<file path="config.mk">
export PLATFORM = ihp-sg13g2
export DESIGN_NAME = imm_ext_pipe
export DESIGN_NICKNAME = d
export VERILOG_FILES = /design/src/rtl/imm_ext_pkg.sv /design/src/rtl/imm_ext_core.sv /design/src/rtl/imm_ext_pipe.sv
export SDC_FILE = /design/constraint.sdc
export NUM_CORES = 1
export LEC_CHECK = 0
export ABC_AREA = 0
export ABC_CLOCK_PERIOD_IN_PS = 1000
export BUFFER_PORTS_ARGS = -buffer_cell sg13g2_buf_4
export CORE_MARGIN = 17
export CORE_UTILIZATION = 47
export DETAILED_ROUTE_END_ITERATION = 12
export PLACE_DENSITY = 0.76
export SLEW_MARGIN = 25
export SYNTH_ARGS = -nofsm -noshare
export SYNTH_HDL_FRONTEND = slang
export SYNTH_SLANG_ARGS = --single-unit
</file>
<file path="constraint.sdc">
create_clock -name clk -period 1 [get_ports clk]
set_input_delay 0.05 -clock clk [delete_from_list [all_inputs] [get_ports clk]]
set_output_delay 0.05 -clock clk [all_outputs]
set_load 0.01 [all_outputs]
</file>
<file path="src/rtl/imm_ext_pkg.sv">
// Shared types and instruction field positions for the immediate-extension pipe.
// Format 4 (IW) is built only when IMM_EXT_IW_EN is defined.
package imm_ext_pkg;

    typedef enum logic [2:0] {
        ALU_IMM = 3'd0,
        DT      = 3'd1,
        B       = 3'd2,
        CB      = 3'd3,
        IW      = 3'd4
    } fmt_e;

    localparam int ALU_IMM_MSB = 21;
    localparam int ALU_IMM_LSB = 10;
    localparam int DT_MSB      = 20;
    localparam int DT_LSB      = 12;
    localparam int B_MSB       = 25;
    localparam int CB_MSB      = 23;
    localparam int CB_LSB      = 5;
    localparam int IW_MSB      = 20;
    localparam int IW_LSB      = 5;
    localparam int IW_HW_MSB   = 22;
    localparam int IW_HW_LSB   = 21;

    // Sign-extend v to 64 bits, treating bit msb as the sign bit.
    function automatic logic [63:0] sext64(input logic [63:0] v, input int msb);
        logic [63:0] keep;
        logic [5:0]  m;
        m    = 6'(msb);
        keep = {64{1'b1}} >> (63 - msb);
        return v[m] ? (v | ~keep) : (v & keep);
    endfunction

endpackage

</file>
<file path="src/rtl/imm_ext_core.sv">
// Combinational immediate extraction/extension for one instruction word.
// The IW format and its shifter exist only when IMM_EXT_IW_EN is defined.
module imm_ext_core
    import imm_ext_pkg::*;
#(
    parameter int unsigned DATA_W = 64
) (
    input  logic [31:0]       instr,
    input  logic [2:0]        fmt,
    output logic [DATA_W-1:0] imm,
    output logic              err
);

    logic [63:0] imm_full;
    logic        unused_instr;

    assign unused_instr = ^instr[31:26];

    always_comb begin
        imm_full = '0;
        err      = 1'b0;
        case (fmt)
            ALU_IMM: imm_full = 64'(instr[ALU_IMM_MSB:ALU_IMM_LSB]);
            DT:      imm_full = sext64(64'(instr[DT_MSB:DT_LSB]), DT_MSB - DT_LSB);
            B:       imm_full = sext64(64'({instr[B_MSB:0], 2'b00}), B_MSB + 2);
            CB:      imm_full = sext64(64'({instr[CB_MSB:CB_LSB], 2'b00}),
                                       CB_MSB - CB_LSB + 2);
`ifdef IMM_EXT_IW_EN
            IW: begin
                // A 32-bit result cannot hold the upper two halfword positions.
                if (DATA_W == 32 && instr[IW_HW_MSB]) begin
                    err = 1'b1;
                end else begin
                    imm_full = 64'(instr[IW_MSB:IW_LSB])
                               << {instr[IW_HW_MSB:IW_HW_LSB], 4'b0000};
                end
            end
`endif
            default: err = 1'b1;
        endcase
    end

    assign imm = imm_full[DATA_W-1:0];

endmodule

</file>
<file path="src/rtl/imm_ext_pipe.sv">
// Two-stage valid/ready pipe: S1 holds the raw request, S2 the extended immediate.
// DATA_W must be 32 or 64; IMM_EXT_IW_EN enables the IW format.
module imm_ext_pipe
    import imm_ext_pkg::*;
#(
    parameter int unsigned DATA_W = 64,
    parameter int unsigned TAG_W  = 4
) (
    input  logic              clk,
    input  logic              rst_n,
    input  logic              in_valid,
    output logic              in_ready,
    input  logic [31:0]       instr,
    input  logic [2:0]        fmt,
    input  logic [TAG_W-1:0]  in_tag,
    output logic              out_valid,
    input  logic              out_ready,
    output logic [DATA_W-1:0] imm,
    output logic              err,
    output logic [TAG_W-1:0]  out_tag,
    output logic [7:0]        err_cnt
);

    logic              s1_valid_q;
    logic [31:0]       s1_instr_q;
    logic [2:0]        s1_fmt_q;
    logic [TAG_W-1:0]  s1_tag_q;

    logic              s2_valid_q;
    logic [DATA_W-1:0] s2_imm_q;
    logic              s2_err_q;
    logic [TAG_W-1:0]  s2_tag_q;

    logic [7:0]        err_cnt_q;

    logic [DATA_W-1:0] core_imm;
    logic              core_err;
    logic              s1_en;
    logic              s2_en;
    logic              handoff;

    // Each stage may load when it is empty or its contents move on this cycle.
    assign s2_en    = !s2_valid_q || out_ready;
    assign s1_en    = !s1_valid_q || s2_en;
    assign in_ready = s1_en;
    assign handoff  = s2_valid_q && out_ready;

    imm_ext_core #(
        .DATA_W (DATA_W)
    ) u_core (
        .instr (s1_instr_q),
        .fmt   (s1_fmt_q),
        .imm   (core_imm),
        .err   (core_err)
    );

    always_ff @(posedge clk or negedge rst_n) begin
        if (!rst_n) begin
            s1_valid_q <= 1'b0;
            s1_instr_q <= '0;
            s1_fmt_q   <= '0;
            s1_tag_q   <= '0;
        end else if (s1_en) begin
            s1_valid_q <= in_valid;
            if (in_valid) begin
                s1_instr_q <= instr;
                s1_fmt_q   <= fmt;
                s1_tag_q   <= in_tag;
            end
        end
    end

    always_ff @(posedge clk or negedge rst_n) begin
        if (!rst_n) begin
            s2_valid_q <= 1'b0;
            s2_imm_q   <= '0;
            s2_err_q   <= 1'b0;
            s2_tag_q   <= '0;
        end else if (s2_en) begin
            s2_valid_q <= s1_valid_q;
            if (s1_valid_q) begin
                s2_imm_q <= core_imm;
                s2_err_q <= core_err;
                s2_tag_q <= s1_tag_q;
            end
        end
    end

    always_ff @(posedge clk or negedge rst_n) begin
        if (!rst_n) begin
            err_cnt_q <= 8'd0;
        end else if (handoff && s2_err_q && err_cnt_q != 8'hFF) begin
            err_cnt_q <= err_cnt_q + 8'd1;
        end
    end

    assign out_valid = s2_valid_q;
    assign imm       = s2_imm_q;
    assign err       = s2_err_q;
    assign out_tag   = s2_tag_q;
    assign err_cnt   = err_cnt_q;

endmodule
</file>
Yosys cells after proc, flatten, opt, wreduce, memory -nomap -nowiden
Cells that the tools add are included.
Operators by class
  add/subtract/negate cells: 1
  eq/ne operators: 4
  mux-type cells: 5
  reductions and logical operators: 11
Operators by type and width (count)
  64-bit one-hot mux with 4 select lines: 1
  64-bit two-way mux: 3
  8-bit by 1-bit adder with 8-bit output, second input constant: 1
  8-bit != test, second input constant: 1
  3-bit by 2-bit equality test with 1-bit output, second input constant: 2
  2-bit AND reduction: 2
  4-bit OR reduction: 1
  3-bit by 1-bit equality test with 1-bit output, second input constant: 1
  1-bit logical AND: 3
  3-bit logical NOT: 1
  1-bit logical NOT: 2
  1-bit logical OR: 2
  1-bit two-way mux: 1
Storage, ports and cells
  register bits after elaboration: 112
  input bits: 43
  logic and storage cells: 30

Depth between registers and ports, before layout
  depth in word-level cells: 4
  depth in mapped cells: 6

By module
From an unflattened synthesis, not the netlist that was laid out.
Unflattened totals
  cell total of the unflattened synthesis: 406
  area, all modules: 9786.8 µm²
By module, submodules not included
  imm_ext_pipe: times used 1, cells an instance 273, area each 8340.8 µm²
  imm_ext_core: times used 1, cells an instance 133, area each 1446.0 µm²

Worst setup path after synthesis
OpenSTA, ideal clock, no wires.
  kind: register to register
  from: reg s2_valid_q, in the netlist out_valid
  to: reg err_cnt_q[6], in the netlist err_cnt[6]
  setup time: 122 ps
  arrival time: 902 ps
  required time: 878 ps
  slack: -25 ps
  stages on the path, launching flop included: 6
  path buffers: 1
  period minus slack after synthesis: 1025 ps
  cells stage by stage: dfrbpq_1 and4_1 buf_4 nand3_1 nor3_2 mux2_1
Between the ends
  cells in the longest elaborated chain, start to end: 3
RTL lines
  start: declaration: RTL line imm_ext_pipe.sv:29  | logic s2_valid_q;
  start signal: assignment: RTL line imm_ext_pipe.sv:80  | s2_valid_q <= s1_valid_q;
  1-bit logical AND: RTL line imm_ext_pipe.sv:46  | assign handoff = s2_valid_q && out_ready;
  1-bit logical AND (2 in series): RTL line imm_ext_pipe.sv:92  | end else if (handoff && s2_err_q && err_cnt_q != 8'hFF) begin
  end signal: assignment: RTL line imm_ext_pipe.sv:93  | err_cnt_q <= err_cnt_q + 8'd1;
  end: declaration: RTL line imm_ext_pipe.sv:34  | logic [7:0] err_cnt_q;
Every way passes these cells.
A chain may end at the register's enable or synchronous reset.

Final worst setup path
  from: reg s2_valid_q, in the netlist out_valid
  to: reg s2_imm_q[6], in the netlist imm[6]
Between the ends
  cells in the longest elaborated chain, start to end: 3
RTL lines
  1-bit logical NOT: RTL line imm_ext_pipe.sv:43  | assign s2_en = !s2_valid_q || out_ready;
  1-bit logical OR: RTL line imm_ext_pipe.sv:43
  2-bit AND reduction (no source line)
  end signal: assignment: RTL line imm_ext_pipe.sv:82  | s2_imm_q <= core_imm;
  end: declaration: RTL line imm_ext_pipe.sv:30  | logic [DATA_W-1:0] s2_imm_q;
Every way passes these cells.

==> results.md <==
- MaxCap Viol Count: 0
- Core Area: 13400 um^2
- WP data required: 1210 ps
- Status: complete, but fails checks
- Global-route wire length before repair: 21.4 mm
- Predominant post-synthesis flop cell: dfrbpq_1
- Slew at the pin with the worst max-slew slack: 223 ps
- Top cell type's share of synthesized area: 0.564
- # setup viols final: 0
- Hold Path Depth: 3
- Post-DRT Antenna Nets: 0
- Total wire length: 13.8 mm
- Mapped Nets: 358
- Cell variety after synth: 28
- Nets: 537
- Gr usage total: 0.0822
- Clock skew: 3.13 ps
- Fmax: 1020 MHz
- WS Path Type: reg -> reg
- Reg-to-reg critical path endpoint: imm[6]
- HP Start: in_valid
- Vias/cell: 5.65
- TritonCTS Sinks: 76
- Reg2reg setup slack: 20 ps
- Inserted Diodes: 0
- RSZ-0062 raised after global routing: true
- Chip width: 153 um
- CP endpoint kind: flop
- Max clock buf depth: 2
- Hold WC Path Type: in -> reg
- Clock root buffer: buf_4
- Period Utilization, post-route: 0.977
- Die Ht: 153 um
- Register area share after synthesis: 0.564
- Tmin final: 977 ps
- CTS Buf Count: 17
- GRT overflow: 0
- CP Launch Type: flop
- First-pass DRT Iterations: 4
- Synth warn: 1
- Yosys top cell by area: dfrbpq_1
- Tapcells: 0
- Initial antenna violation count: 0
- Endpoint, Worst Hold: s1_valid_q
- Routed wl Metal3: 6.34 mm
- Pwr/cell area: 1010 nW/um^2
- Avg Cell Area, Syn: 21.0 um^2
- Ports: 122
- DRC: 0
- Top cells by count, synth: dfrbpq_1, mux2_1, buf_1, nand2_1, o21ai_1
- Number of global-route vias before repair: 3048
- Critical path arrival: 1190 ps
- Port bufs: 115
- Fin. max-slew vios: 0
- Top-count cell post-synth: dfrbpq_1
- Share of cells above drive strength 1: 0.355
- Gpl congestion: 0.567
- Failing checks: max-fanout violations
- Hpwl dp: 10.4 mm
- DIE AREA: 23300 um^2
- Mapped Area: 6600 um^2
- Area contributors post-synth: dfrbpq_1, mux2_1, mux4_1
- Pleak: 0.337 uW
- FP Rows: 30
- VDD IR max: 23.3 mV
- H-tree levels: 4
- Clock Latency Late Sink: 330 ps
- Metal2 Wirelength: 7.36 mm
- Post-Syn Instances: 315
- Slew HR: 0.911
- Max FO, Critical Path: 5
- Starting Density: 0.493
- Area growth syn-to-layout: 46.4%
- CTS tree: done
- Via count: 2865
- Worst-path clk slew: 30 ps
- Post-synthesis register bit count: 76
- Post-DR wirelength/cell: 27.3 um
- Iter 0 DRT Violations: 135
- WL Metal4: 128 um
- Max-fanout violation count: 1
- R2R Path Start: out_valid
- Worst reg2reg path depth: 6
- Setup tns final: 0 ps
- Final hold vios: 0
- Largest net degree at the start of global routing: 17
- Util after Layout: 0.722
worst max-delay path by stage:
stage,startpoint,endpoint,slack (ps),cells after the start
floorplan,out_valid,err_cnt[6],-20,5
global placement,out_valid,s1_tag_q[2],20,5
detailed placement,out_valid,s1_tag_q[3],3,5
CTS,out_valid,in_ready,2,4
global route,out_valid,imm[4],-50,6
finish,out_valid,imm[6],20,6
critical path, stage by stage, from the launching register on:
cell	delay, ps
dfrbpq_2	200
nor2b_2	90
buf_1	70
nor3_2	180
buf_2	150
and2_1	100
a21o_1	70
per-layer routing:
layer | vias to the layer above | GRT usage | share of wire
Metal5 | - | 0 | 0
Metal4 | 0 | 0 | 0.0093
Metal3 | 27 | 0.132 | 0.46
Metal2 | 1322 | 0.205 | 0.53
Metal1 | 1516 | - | -
cells by family after synthesis:
group           Yosys count  share of synthesized area
buf+inv                  56                     0.0739
flops                    76                      0.564
mux                      55                      0.179
compound gates           54                     0.0838
simple gates             74                     0.0992
per-stage QoR:
stage / power [uW] / cell area, um^2 / worst slack (ps) / hold slack [ps] / instances
after detailed placement: 7510 / 8420 / 2.57 / 228 / 434
after global routing: 10200 / 9660 / -46.3 / 261 / 507
after CTS: 9790 / 9520 / 2.37 / 268 / 504
final: 9790 / 9660 / 22.9 / 282 / 507
after global placement: 7450 / 8420 / 22.2 / 217 / 434
after floorplan: 6260 / 6610 / -17.8 / 147 / 315
layout by cell type, fill, tap and decap left out, drive strengths merged:
master / count
mux4: 9
or3: 1
a21o: 15
mux2: 46
nor2: 2
nand2b: 8
inv: 7
o21ai: 23
nand3: 6
or2: 1
nand4: 2
dfrbpq: 76
and2: 13
a22oi: 5
nor3: 2
nor4: 1
buf: 205
nor2b: 5
nand2: 31
dlygate4sd3: 36
a21oi: 11
and4: 1
and3: 1
power breakdown:
part	switching [uW]	internal, uW	total [uW]
clock network	831	1340	2170
logic	905	1520	2420
registers	331	4870	5200
cell type report:
cell class	instances	area, um^2
clock inverters	4	21.8
fillers	564	3730
repair buffers	213	3020
inverters	3	16.3
clock buffers	28	472
flip-flops and latches	76	3730
multi-input cells	183	2400
repair_timing:
item / CTS / global route
hold endpoints to repair: 39 / 0
resized for setup: 3 / 20
setup buffers: 2 / 3
setup endpoints to repair: 28 / 69
pin swaps: 1 / 5
cloned: 0 / 0
hold buffers: 36 / 0
flip-flops by register name (all words and copies together), names as in the netlist:
register / cells
err: 1
err_cnt: 8
imm: 28
out_tag: 4
out_valid: 1
s1_fmt_q: 3
s1_instr_q: 26
s1_tag_q: 4
s1_valid_q: 1
No activity file was read; power rests on OpenSTA's default activity.
